<file path="src/rtl/student_fifo8.sv">
// student_fifo8: first-word-fall-through FIFO with a valid/ready handshake
// on both sides. Storage is a bank of plain registers without reset.
// out_data is forced to zero whenever the FIFO is empty, so stale storage
// contents are never visible. The occupancy counter is one bit wider than
// the pointers, which lets it tell a full FIFO from an empty one.
module student_fifo8 #(
  parameter int WIDTH = 16,
  parameter int DEPTH = 8
) (
  input  logic                     clk,
  input  logic                     reset,
  input  logic                     flush,
  input  logic [WIDTH-1:0]         in_data,
  input  logic                     in_valid,
  output logic                     in_ready,
  output logic [WIDTH-1:0]         out_data,
  output logic                     out_valid,
  input  logic                     out_ready,
  output logic [$clog2(DEPTH):0]   count
);

  localparam int AW = $clog2(DEPTH);
  localparam int CW = AW + 1;
  localparam logic [CW-1:0] FULL_COUNT = CW'(DEPTH);

  logic [AW-1:0]    wr_ptr_reg, wr_ptr_next;
  logic [AW-1:0]    rd_ptr_reg, rd_ptr_next;
  logic [CW-1:0]    count_reg, count_next;
  logic             push, pop;
  logic [WIDTH-1:0] mem [DEPTH];

  // Handshake flags come from registered occupancy only, so neither ready
  // nor valid can combinationally depend on the other side's inputs.
  assign in_ready  = (count_reg < FULL_COUNT);
  assign out_valid = (count_reg != '0);
  assign count     = count_reg;

  // A flush on the same edge cancels any transfer the handshakes would
  // otherwise have made.
  assign push = in_valid & in_ready & ~flush;
  assign pop  = out_valid & out_ready & ~flush;

  // Head word falls through; it is zeroed while empty so that storage
  // never leaks out.
  assign out_data = out_valid ? mem[rd_ptr_reg] : '0;

  // Storage entries: each register loads only when the write pointer
  // selects it on a push.
  genvar gi;
  generate
    for (gi = 0; gi < DEPTH; gi++) begin : g_entry
      logic [WIDTH-1:0] entry_reg;

      // Capture the producer word into this entry when it is the push target
      always_ff @(posedge clk) begin
        if (push && (wr_ptr_reg == AW'(gi))) begin
          entry_reg <= in_data;
        end
      end

      assign mem[gi] = entry_reg;
    end
  endgenerate

  // Next pointer and occupancy values from flush, push and pop
  always_comb begin
    wr_ptr_next = wr_ptr_reg;
    rd_ptr_next = rd_ptr_reg;
    count_next  = count_reg;
    if (flush) begin
      wr_ptr_next = '0;
      rd_ptr_next = '0;
      count_next  = '0;
    end else begin
      // Pointers are exactly AW bits wide, so they wrap naturally.
      if (push) begin
        wr_ptr_next = wr_ptr_reg + AW'(1);
      end
      if (pop) begin
        rd_ptr_next = rd_ptr_reg + AW'(1);
      end
      case ({push, pop})
        2'b10:   count_next = count_reg + CW'(1);
        2'b01:   count_next = count_reg - CW'(1);
        default: count_next = count_reg;
      endcase
    end
  end

  // Pointer and occupancy registers; reset empties the FIFO immediately
  always_ff @(posedge clk or posedge reset) begin
    if (reset) begin
      wr_ptr_reg <= '0;
      rd_ptr_reg <= '0;
      count_reg  <= '0;
    end else begin
      wr_ptr_reg <= wr_ptr_next;
      rd_ptr_reg <= rd_ptr_next;
      count_reg  <= count_next;
    end
  end

endmodule

</file>
<file path="config.mk">
export PLATFORM = asap7
export DESIGN_NAME = student_fifo8
export DESIGN_NICKNAME = d
export VERILOG_FILES = /design/src/rtl/student_fifo8.sv
export SDC_FILE = /design/constraint.sdc
export NUM_CORES = 1
export LEC_CHECK = 0
export ABC_AREA = 1
export BUFFER_PORTS_ARGS = -buffer_cell BUFx2_ASAP7_75t_R
export CORE_ASPECT_RATIO = 2
export CORE_MARGIN = 1
export CORE_UTILIZATION = 55
export CORNER = TC
export CTS_CLUSTER_DIAMETER = 25
export CTS_CLUSTER_SIZE = 24
export DETAILED_ROUTE_END_ITERATION = 6
export HOLD_SLACK_MARGIN = 3.0
export PLACE_DENSITY_LB_ADDON = 0.3
export SLEW_MARGIN = 20
export SYNTH_ARGS = -nofsm -noshare
export SYNTH_HDL_FRONTEND = slang
export SYNTH_SLANG_ARGS = --single-unit
</file>
<file path="constraint.sdc">
# times in ps, capacitances in fF
create_clock -name clk -period 260 [get_ports clk]
set_input_delay 52 -clock clk [delete_from_list [all_inputs] [get_ports clk]]
set_output_delay 52 -clock clk [all_outputs]
set_load 0.5 [all_outputs]
</file>
======== Word level (Yosys, flattened, before mapping) ========
Index checks and enable logic that the tools add are counted.
operators by class
  bitwise operators ....................... 6
  eq/ne operators ......................... 9
  reductions and logical operators ........ 13
  add/subtract/negate cells ............... 4
  mux-type cells .......................... 10
  magnitude comparators ................... 2
operators with widths
  cell                 number
  $bmux 16 s3          1
  $mux 16              3
  $eq 3x3->1 const B   4
  $mux 3               4
  $logic_and 1x1->1    8
  $pmux 4 s2           1
  $add 3x1->3 const B  2
  $eq 3x2->1 const B   2
  $add 4x1->4 const B  1
  $and 1x1->1          4
  $ge 4x4->1 const B   1
  $lt 4x4->1 const B   1
  $mux 4               1
  $not 3->4            1
  $reduce_bool 2->1    2
  $reduce_bool 4->1    1
  $sub 4x1->4 const B  1
  $eq 3x1->1 const B   1
  $logic_not 3->1      1
  $reduce_bool 3->1    1
  $eq 2x1->1 const B   1
  $eq 2x2->1 const B   1
  $not 1->1            1
storage, ports and cells
  input port bits ......................... 21
  word-level logic and storage cells ...... 55
  output and inout port bits .............. 22
  bits in registers ....................... 138

======== Longest topological paths before layout ========
Gate-level depths: netlist of the first run.
  depth after elaboration ................. 6
  gate-level depth with buffers ........... 8
  depth with buffers taken out ............ 8

======== Least setup slack after synthesis of the first run ========
No wires, ideal clock.
  kind .................................... reg-to-reg
  start point ............................. register count_reg[2], in the netlist count[2]
  end point ............................... register count_reg[2], in the netlist count[2]
  stages on the path, launching flop included .. 8
  data required time ...................... 232.6 ps
  period minus slack after synthesis ...... 301.9 ps
  arrival time ............................ 274.6 ps
  slack ................................... -41.9 ps
  setup time .............................. 27.4 ps
  path buffers ............................ 0
  path through ............................ DFFASRHQNx1 > NAND2x1 > OAI21x1 > NOR2x1 > FAx1 > XNOR2x2 > XOR2x2 > OAI22x1
on the way
  longest elaborated chain between the ends .. 6
  elaborated cells on any way between the ends .. 13
  classes of those cells .................. add/sub (2); order compare (1); eq/ne (2); mux (2); bitwise (4); reduce/logical (2)
RTL lines
  what                                                    RTL line  source
  from (decl)                                             28        logic [CW-1:0] count_reg, count_next;
  from (signal assigned)                                  99        count_reg <= count_next;
  $lt 4x4->1 / $reduce_bool 4->1 (equally long branches)  34, 35
  $and 1x1->1 (on tied branches) (2 in series)            40, 41
  $eq 2x1->1 / $eq 2x2->1 (equally long branches)         82        case ({push, pop})
  $pmux 4 s2                                              82
  $mux 4                                                  70        if (flush) begin
Parallel ways exist; a longest one is shown, timed or not.
A chain may end at the register's enable or synchronous reset.

======== Worst setup path in the final report of the first run ========
  start point ............................. register rd_ptr_reg[0]
  end point ............................... output out_data[3]
on the way
  longest elaborated chain between the ends .. 5
RTL lines
  what                                         RTL line  source
  from (decl)                                  27        logic [AW-1:0] rd_ptr_reg, rd_ptr_next;
  from (signal assigned)                       98        rd_ptr_reg <= rd_ptr_next;
  $not 3->4 (implied by the code)              45        assign out_data = out_valid ? mem[rd_ptr_reg] : '0;
  $bmux 16 s3                                  45
  $mux 16 (implied by the code) (2 in series)  45
  $mux 16                                      45
  to (decl)                                    16        output logic [WIDTH-1:0] out_data,
Every way passes these cells. The select of a mux whose other input is x is not followed.

==> impl_metrics.yaml, run 1 <==
sta:
  finalCriticalPeriod_ps: 371
  timing.fmax_mhz: 2690
  skew_ps: 5.94
  hold_viol: 0
  setup_viol_count_final: 141
  finalMaxSlewViolations: 0
  fin_crit_sh_pct: 143
  relSlewSlack_pct: 71.2
  rsz0062_at_grt: "yes"
  tns_ps: -3508
  tightest_slew_ps: 92.1
  fin_ws_ps: -111
logic_synthesis:
  synth_cell_types: 25
  ys_warn_count: 1
  ys.flop_type: "DFFHQNx1"
  yosys.area.top_type_share_pct: 37.5
  avgSynthCellArea_sq_um: 0.124
  synth_commonest_cells: "NAND2x1, AO21x1, DFFHQNx1"
  synth_area_leaders: "DFFHQNx1, NAND2x1, AO21x1"
  ys_seq_area_share_pct: 41.3
  synth_most_common_cell: "NAND2x1"
  netlist_area_sq_um: 99.4
  yosys.area.top_type: "DFFHQNx1"
  synthCells: 802
  synth-async-reset-ratio_pct: 7.25
  synth_seq_cells: 138
worst_setup_path:
  reg2reg_slack_ps: -24
  worstPathRequired_ps: 208
  cp_top_family: "buffers and inverters"
  start_kind: "flop"
  cp-end-kind: "output port"
  arrival_ps: 319
  crit_path_max_fanout: 26
  critical_path.slowest_cell: "DFFASRHQNx1"
  critical_path_buf_inv_count: 3
  crit_path_cell_trace: "INVx2 > BUFx12f > AO21x1 > AO21x1 > NAND2x1 > OAI21x1 > NOR2x1 > BUFx3"
  cpMostUsedCell: "AO21x1"
  critPathMaxStageDelay_ps: 68
  critPathKind: "flop to output port"
cts:
  clock_tree.buffer_depth: 2
  clk_latency_ps: 85
  cts-root-buf: "BUFx4"
  cts_sinks: 138
  clkTransAtPathRegs_ps: 16
  htreeDepth: 4
  cts_tree: "built"
  cts_buffers: 17
placed_design:
  io_buffers: 42
  hpwlAfterDp_mm: 1.28
  place_congestion: 0.528
  dp_slack_ps: -24.1
floorplanning:
  die_y_um: 21.0
  die_w_um: 11.5
  dieArea_sq_um: 242
  start_util_pct: 55.7
  core_region_area_sq_um: 179
  ios: 43
  num_rows: 70
drt:
  routed_via_density: 6.85
  drt-initial-drc-count: 93
  wirelength_mm: 2.52
  drt_pass1_iterations: 4
  wl_per_cell_um: 2.30
  final_antenna_net_count: 0
  drcViolationCount: 0
  vias: 7517
power_and_ir_drop:
  p_sw_w: 0.00109
  ir_drop_mv: 8.20
  leakage_nw: 144
  clkPwrFrac_pct: 22.8
  comb_power_share_pct: 45.7
  seq_power_share_pct: 31.6
  total_power_w: 0.00328
  sw_frac_of_total_pct: 33.3
  power_density_mw_per_mm2: 24800
  p_int_w: 0.00219
flow_run:
  drv_cap: 0
grt:
  grt_pass1_wl_mm: 3.42
  overflow: 0
  grt_pass1_vias: 6843
  grt_use_total_pct: 11.2
  grt_max_degree: 34
final_layout:
  antennaDiodeCount: 0
  seq_area_sq_um: 41.1
  largest_register_ffs: 128
  multi_input_area_sq_um: 55.4
  fill_cells: 724
  utilization_pct: 74.0
  area_growth_pct: 32.9
  final_nets: 967
  drive_gt1_share_pct: 42.4
min_path:
  hold_path.class: "input pin to flop"
status:
  violations: "setup timing"
  run_status: "finished, violations left"
[layout by cell type (no fill, tap or decap), drive strengths merged, types with 2 or more instances in the layout]
cell       instances
NAND2            156
NOR2              27
AOI21              3
AND3              21
INV              107
OA21              64
DFFHQN           128
OAI21             84
OR3                9
OAI22              2
DFFASRHQN         10
AO21             135
TIEHI             10
BUF              193
AND2               4
[worst min-delay path, delay by kind of cell]
family,cells,cell delay [ps]
AOI/OAI and AO/OA,1,24
buffers and inverters,2,37
[metal layers]
layer	GRT usage (%)	vias up	wire length, um
M1	-	2859	-
M2	22.7	4089	765
M3	25.9	507	1400
M4	2.16	62	280
M5	2.92	0	75
M6	0	0	0
M7	0	-	0
[area by class of cell]
class	instances	area share (%)
tie cells	10	0.331
repair buffers	168	15.0
well taps	140	3.09
flip-flops and latches	138	31.1
multi-input cells	509	41.9
inverters	101	3.57
clock inverters	7	0.684
clock buffers	25	4.26
[repair_timing]
item / 4_1_cts / 5_1_grt
gates cloned: 17 / 13
setup buffers: 17 / 12
endpoints found under the setup margin: 67 / 154
pin swaps: 16 / 30
endpoints found under the hold margin: 74 / 0
hold buffers: 18 / 0
resized for setup: 124 / 136
[cell families after synthesis]
family,Yosys count,share of synthesized area [%]
other cells,1,0.0440
flops,138,41.3
buf+inv,154,9.75
compound gates,289,29.1
simple gates,217,19.3
xor+xnor,2,0.323
fa+ha+maj,1,0.205
[through the flow]
| step | area, sq um | hold slack [ps] | std cells |
|---|---|---|---|
| 4_1_cts | 124 | 10.8 | 1077 |
| 3_5_place_dp | 108 | 64.3 | 993 |
| 3_3_place_gp | 108 | 64.5 | 993 |
| 2_1_floorplan | 99.9 | 51.6 | 811 |
| 5_1_grt | 132 | 10.2 | 1098 |
| 6_report | 132 | 13.7 | 1098 |
[power by group through the flow]
stage | Clock (W) | Combinational, W | Sequential, W
after floorplan | 0 | 0.000904 | 0.00103
after detailed placement | 0 | 0.00118 | 0.00103
after global routing | 0.000764 | 0.00156 | 0.00104
after global placement | 0 | 0.00117 | 0.00103
after CTS | 0.000745 | 0.00135 | 0.00101
final | 0.000746 | 0.00150 | 0.00104
[worst paths after layout]
check | to | from | cells after the start
max | out_data[3] | rd_ptr_reg[0] | 8
min | g_entry[3].entry_reg[14] | in_data[14] | 3
max reg2reg | g_entry[4].entry_reg[5] | count[3] | 8
min reg2reg | g_entry[4].entry_reg[9] | g_entry[4].entry_reg[9] | 2
max in group asynchronous | rd_ptr_reg[0] | reset | 4
min in group asynchronous | count[2] | reset | 4
Power figures use the tool's default switching activity.
==> run 2, diff against run 1 <==
--- a/config.mk
+++ b/config.mk
@@ -5,7 +5,6 @@
 export SDC_FILE = /design/constraint.sdc
 export NUM_CORES = 1
 export LEC_CHECK = 0
-export ABC_AREA = 1
 export BUFFER_PORTS_ARGS = -buffer_cell BUFx2_ASAP7_75t_R
 export CORE_ASPECT_RATIO = 2
 export CORE_MARGIN = 1
==> run 2 against run 1 <==
  * The run still ends with setup timing unresolved
  * Synthesized cell count is 2.6% lower
  * Setup slack got worse by 7.1 ps
  * Total power is 32% lower
  * Maximum frequency fell by 1.9%
  * Critical path type unchanged
  * Largest cell class unchanged
==> impl_metrics.yaml, run 2 <==
status:
  run_status: "finished, violations left"
  violations: "setup timing"
min_path:
  hold_path.class: "input pin to async pin"
final_layout:
  layout_common_cells: "DFFHQNx1, NAND2x1, INVx1, AO21x1, OA211x2"
  seq_area_sq_um: 41.1
  multi_input_area_sq_um: 49.8
  final_nets: 932
  area_growth_pct: 24.4
  largest_register_ffs: 128
  fill_cells: 812
  drive_gt1_share_pct: 41.4
  antennaDiodeCount: 0
  layout_commonest_cell: "DFFHQNx1"
worst_setup_path:
  cp-end-kind: "output port"
  reg2reg_slack_ps: -54
  critPathKind: "flop to output port"
  startpoint: "rd_ptr_reg[0]"
  r2r-start: "count[3]"
  crit_path_max_fanout: 17
  arrival_ps: 327
  r2r_cells: 9
  worstPathRequired_ps: 208
  rr_endpoint: "count[2]"
  start_kind: "flop"
  critPathCapture: "out_data[3]"
drt:
  wirelength_mm: 2.39
  drcViolationCount: 0
  wl_per_cell_um: 2.25
  vias: 7527
  drt_pass1_iterations: 4
  drt-initial-drc-count: 159
  final_antenna_net_count: 0
  routed_via_density: 7.09
placed_design:
  dp_slack_ps: -31.6
  io_buffers: 42
  place_congestion: 0.583
  hpwlAfterDp_mm: 1.49
grt:
  grt_use_total_pct: 11.1
  overflow: 0
  grt_pass1_vias: 6835
  grt_pass1_wl_mm: 3.38
  grt_max_degree: 29
sta:
  rsz0062_at_grt: "yes"
  setup_viol_count_final: 74
  finalMaxSlewViolations: 0
  skew_ps: 5.78
  timing.fmax_mhz: 2640
  tightest_slew_ps: 102
  relSlewSlack_pct: 68.3
  whs_ps: 6.66
  fin_ws_ps: -119
  fin_crit_sh_pct: 146
  hold_viol: 0
  finalCriticalPeriod_ps: 379
floorplanning:
  num_rows: 69
  ios: 43
  dieArea_sq_um: 240
  core_region_area_sq_um: 175
  start_util_pct: 56.3
  die_y_um: 20.9
  die_w_um: 11.5
logic_synthesis:
  synthCells: 781
  ys_warn_count: 1
  yosys.area.top_type_share_pct: 37.9
  synth_commonest_cells: "NAND2x1, DFFHQNx1, INVx1"
  synth_most_common_cell: "NAND2x1"
  synth_seq_cells: 138
  synth-async-reset-ratio_pct: 7.25
  avgSynthCellArea_sq_um: 0.126
  synth_cell_types: 36
  netlist_area_sq_um: 98.5
  yosys.area.top_type: "DFFHQNx1"
  synth_area_leaders: "DFFHQNx1, NAND2x1, OA211x2"
  ys.flop_type: "DFFHQNx1"
  ys_seq_area_share_pct: 41.7
cts:
  cts_sinks: 138
  clk_latency_ps: 84
  htreeDepth: 4
  clkTransAtPathRegs_ps: 15
  cts_tree: "built"
  clock_tree.buffer_depth: 2
  cts_buffers: 17
  cts-root-buf: "BUFx4"
power_and_ir_drop:
  leakage_nw: 126
  power_density_mw_per_mm2: 18200
  ir_drop_mv: 6.60
flow_run:
  drv_cap: 0
run 2: cell count changes after synthesis, sizes merged, moves of 6 or more:
| cell | delta |
|---|---|
| AO21 | -67 |
| OAI21 | -83 |
| AND3 | +31 |
| OR3 | +26 |
| NAND2 | -23 |
| NOR2 | -8 |
| AND2 | +6 |
| INV | -6 |
| AOI21 | +15 |
| OA211 | +65 |
run 2: worst min-delay path by stage:
stage	endpoint	slack [ps]	cells past startpoint
2_1_floorplan	count[0]	52	1
3_3_place_gp	g_entry[5].entry_reg[10]	65	2
3_5_place_dp	g_entry[5].entry_reg[11]	65	2
4_1_cts	g_entry[1].entry_reg[1]	3	2
5_1_grt	count[1]	3	3
6_report	count[1]	7	3
run 2: per-layer routing:
metal | global-route usage (%) | up-vias | routed length (um)
M7 | 0 | - | 0
M6 | 0 | 0 | 0
M5 | 2.53 | 0 | 52
M4 | 2.55 | 46 | 222
M3 | 28.0 | 499 | 1420
M2 | 20.0 | 4125 | 692
M1 | - | 2857 | -
run 2: worst max-delay path: stages (launching register included):
cell and delay (ps):
DFFASRHQNx1 59, BUFx3 29, BUFx6f 28, NAND2x1 11, OA211x2 38, OR3x1 30
AND3x1 23, BUFx2 22
run 2: what timing repair did:
action	4_1_cts	5_1_grt
endpoints found under the setup margin	38	136
hold buffers	17	1
hold endpoints to repair	85	6
resized for setup	38	84
cloned	1	14
pin swaps	7	17
setup buffers	12	22
run 2: area by class of cell:
type | count | area share, %
clock buffer | 27 | 3.70
tap | 138 | 3.28
tie | 10 | 0.357
timing repair buffer | 157 | 14.7
clock inverter | 5 | 0.297
multi-input combinational | 491 | 40.6
sequential | 138 | 33.5
inverter | 95 | 3.56
run 2: power by group:
part,internal (W),switching (W),leakage (nW)
combinational,0.000423,0.000285,89.3
clock,0.000350,0.000246,6.85
sequential,0.000820,0.000109,30.0
total,0.00159,0.000639,126
run 2: logic make-up (layout without fill, tap and decap cells):
family | after synthesis | count (layout) | share of synthesized area [%]
AND/OR/NAND/NOR | 265 | 266 | 24.5
AO/OA/AOI/OAI | 219 | 219 | 23.0
buffers and inverters | 152 | 284 | 9.69
flip-flops | 138 | 138 | 41.7
XOR/XNOR | 5 | 5 | 0.814
adder cells (fa/ha/maj) | 1 | 1 | 0.207
other | 1 | 10 | 0.0444
run 2: per-stage QoR:
| stage | instances | TNS [ps] | power [W] | utilization (%) | area, sq um |
|---|---|---|---|---|---|
| 3_3_place_gp | 969 | -610 | 0.00155 | 61.3 | 107 |
| 6_report | 1061 | -2623 | 0.00223 | 70.0 | 123 |
| 4_1_cts | 1031 | -2147 | 0.00218 | 66.2 | 116 |
| 2_1_floorplan | 790 | -275 | 0.00142 | - | 99.0 |
| 5_1_grt | 1061 | -3056 | 0.00228 | 70.0 | 123 |
| 3_5_place_dp | 969 | -659 | 0.00156 | 61.3 | 107 |
==> run 3, diff against run 2 <==
--- a/config.mk
+++ b/config.mk
@@ -13,6 +13,7 @@
 export CTS_CLUSTER_DIAMETER = 25
 export CTS_CLUSTER_SIZE = 24
 export DETAILED_ROUTE_END_ITERATION = 6
+export GPL_TIMING_DRIVEN = 0
 export HOLD_SLACK_MARGIN = 3.0
 export PLACE_DENSITY_LB_ADDON = 0.3
 export SLEW_MARGIN = 20
==> run 3 against run 2 <==
  * The flow still finishes with violations (setup timing)
  * Hold slack worse by 0.97 ps
  * Via count is 2.6% higher
  * Final cell count is 1.2% higher
  * Global-route usage is 0.97 points higher
  * Count of clock-buffer cells in the layout is 1 higher
  * Utilization is 2.3 points higher
  * Largest power group unchanged
==> impl_metrics.yaml, run 3 (synthesized netlist as in run 2, its figures left out) <==
status:
  run_status: "finished, violations left"
  violations: "setup timing"
final_layout:
  drive_gt1_share_pct: 45.7
  largest_register_ffs: 128
  final_nets: 945
  antennaDiodeCount: 0
  utilization_pct: 72.3
  layout_commonest_cell: "DFFHQNx1"
  layout_common_cells: "DFFHQNx1, INVx1, NAND2x1, AO21x1, OA211x2"
  area_growth_pct: 28.5
worst_setup_path:
  crit_path_max_fanout: 7
  startpoint: "rd_ptr_reg[0]"
  start_kind: "flop"
  r2r-start: "count[0]"
  cp-end-kind: "output port"
  rr_endpoint: "count[2]"
  arrival_ps: 334
  r2r_cells: 9
  reg2reg_slack_ps: -82
  critPathKind: "flop to output port"
  worstPathRequired_ps: 208
cts:
  clock_tree.buffer_depth: 2
  cts_tree: "built"
  clk_latency_ps: 85
  htreeDepth: 4
  cts-root-buf: "BUFx4"
  cts_buffers: 17
  clkTransAtPathRegs_ps: 15
  cts_sinks: 138
grt:
  use_m3_pct: 29.8
  grt_pass1_vias: 7009
  m2_usage_pct: 22.3
  overflow: 0
  grt_pass1_wl_mm: 3.63
  grt_max_degree: 17
  busiest_layer: "M3"
  grt_use_total_pct: 12.1
  use_m4_pct: 2.15
placed_design:
  hpwlAfterDp_mm: 1.70
  place_congestion: 0.587
  io_buffers: 41
power_and_ir_drop:
  ir_drop_mv: 9.33
  total_power_w: 0.00231
  leakage_nw: 135
  power_density_mw_per_mm2: 18200
floorplanning:
  core_region_area_sq_um: 175
  dieArea_sq_um: 240
  die_w_um: 11.5
  start_util_pct: 56.3
  num_rows: 69
  die_y_um: 20.9
  ios: 43
drt:
  routed_via_density: 7.19
  wl_per_cell_um: 2.39
  wirelength_mm: 2.57
  drt_pass1_iterations: 4
  drt-initial-drc-count: 179
  vias: 7722
  drcViolationCount: 0
  final_antenna_net_count: 0
sta:
  hold_viol: 0
  fin_ws_ps: -126
  finalMaxSlewViolations: 0
  fin_crit_sh_pct: 148
  skew_ps: 6.26
  finalCriticalPeriod_ps: 386
  rsz0062_at_grt: "yes"
  relSlewSlack_pct: 70.4
  tightest_slew_ps: 94.7
  timing.fmax_mhz: 2590
  setup_viol_count_final: 152
min_path:
  hp-start: "in_data[5]"
  holdPathStages: 2
  hold_path.class: "input pin to flop"
  whs_endpoint: "g_entry[4].entry_reg[5]"
flow_run:
  drv_cap: 0
==> run 3: cell count changes in the layout (fill, tap and decap cells not counted), moves of 2 or more <==
cell     before  now
BUFx2        62   58
OR5x1         3    5
NAND2x1     101   71
BUFx10       18   21
NOR2x2        1    5
BUFx6f       44   40
OR5x2         2    0
NAND2x2      33   62
BUFx12f      12   18
BUFx3        40   55
NOR2x1       18   14
==> run 3: stage by stage <==
step                      cells  TNS, ps  setup WS (ps)  hold slack (ps)  area [sq um]
after floorplan             790     -275          -90.1             51.6          99.0
after global placement      969    -1458           -109             64.7           106
after detailed placement    969    -1549           -111             64.9           106
after CTS                  1032    -2187           -123             3.25           117
after global routing       1074    -6235           -134             3.44           127
final                      1074    -5811           -126             5.70           127
==> run 3: layout make-up <==
| class | count | area (sq um) |
|---|---|---|
| multi-input combinational | 490 | 51.7 |
| fill | 775 | 48.5 |
| sequential | 138 | 41.1 |
| timing repair buffer | 114 | 11.7 |
| buffer | 57 | 8.09 |
| clock buffer | 28 | 4.87 |
| inverter | 95 | 4.36 |
| tap | 138 | 4.02 |
| tie | 10 | 0.437 |
| clock inverter | 4 | 0.292 |
==> run 3: critical path: stages (launching register included) <==
cell and delay [ps]:
DFFASRHQNx1 59, BUFx6f 25, BUFx12f 21, BUFx6f 23
NAND2x1 9, OA211x2 38, OR3x1 31, AND3x1 20
BUFx2 19
==> run 3: timing repair <==
action / in CTS / in global routing
endpoints found under the setup margin: 100 / 116
endpoints found under the hold margin: 15 / 11
setup buffers: 20 / 26
pin swaps: 12 / 30
cloned: 5 / 14
hold buffers: 6 / 5
gates resized for setup: 79 / 134
==> run 3: layer usage <==
metal	up-vias	routed length (um)	part of all wire, %
M3	540	1510	59
M2	4242	743	29
M1	2882	-	-
M6	0	0	0
M4	58	219	8.5
M7	-	0	0
M5	0	92	3.6
==> run 3: worst max-delay path by stage <==
stage	end	slack [ps]	depth (start not counted)
6_report	out_data[0]	-126	8
3_5_place_dp	count[2]	-111	8
3_3_place_gp	count[2]	-109	8
5_1_grt	out_data[0]	-134	8
4_1_cts	out_data[4]	-123	8
2_1_floorplan	count[2]	-90	8
==> run 3: report_power, final <==
group | total [W] | leakage [nW] | internal, W | switching [W]
clock network | 0.000625 | 7.35 | 0.000380 | 0.000245
registers | 0.000943 | 30.0 | 0.000820 | 0.000123
logic | 0.000742 | 97.5 | 0.000442 | 0.000300
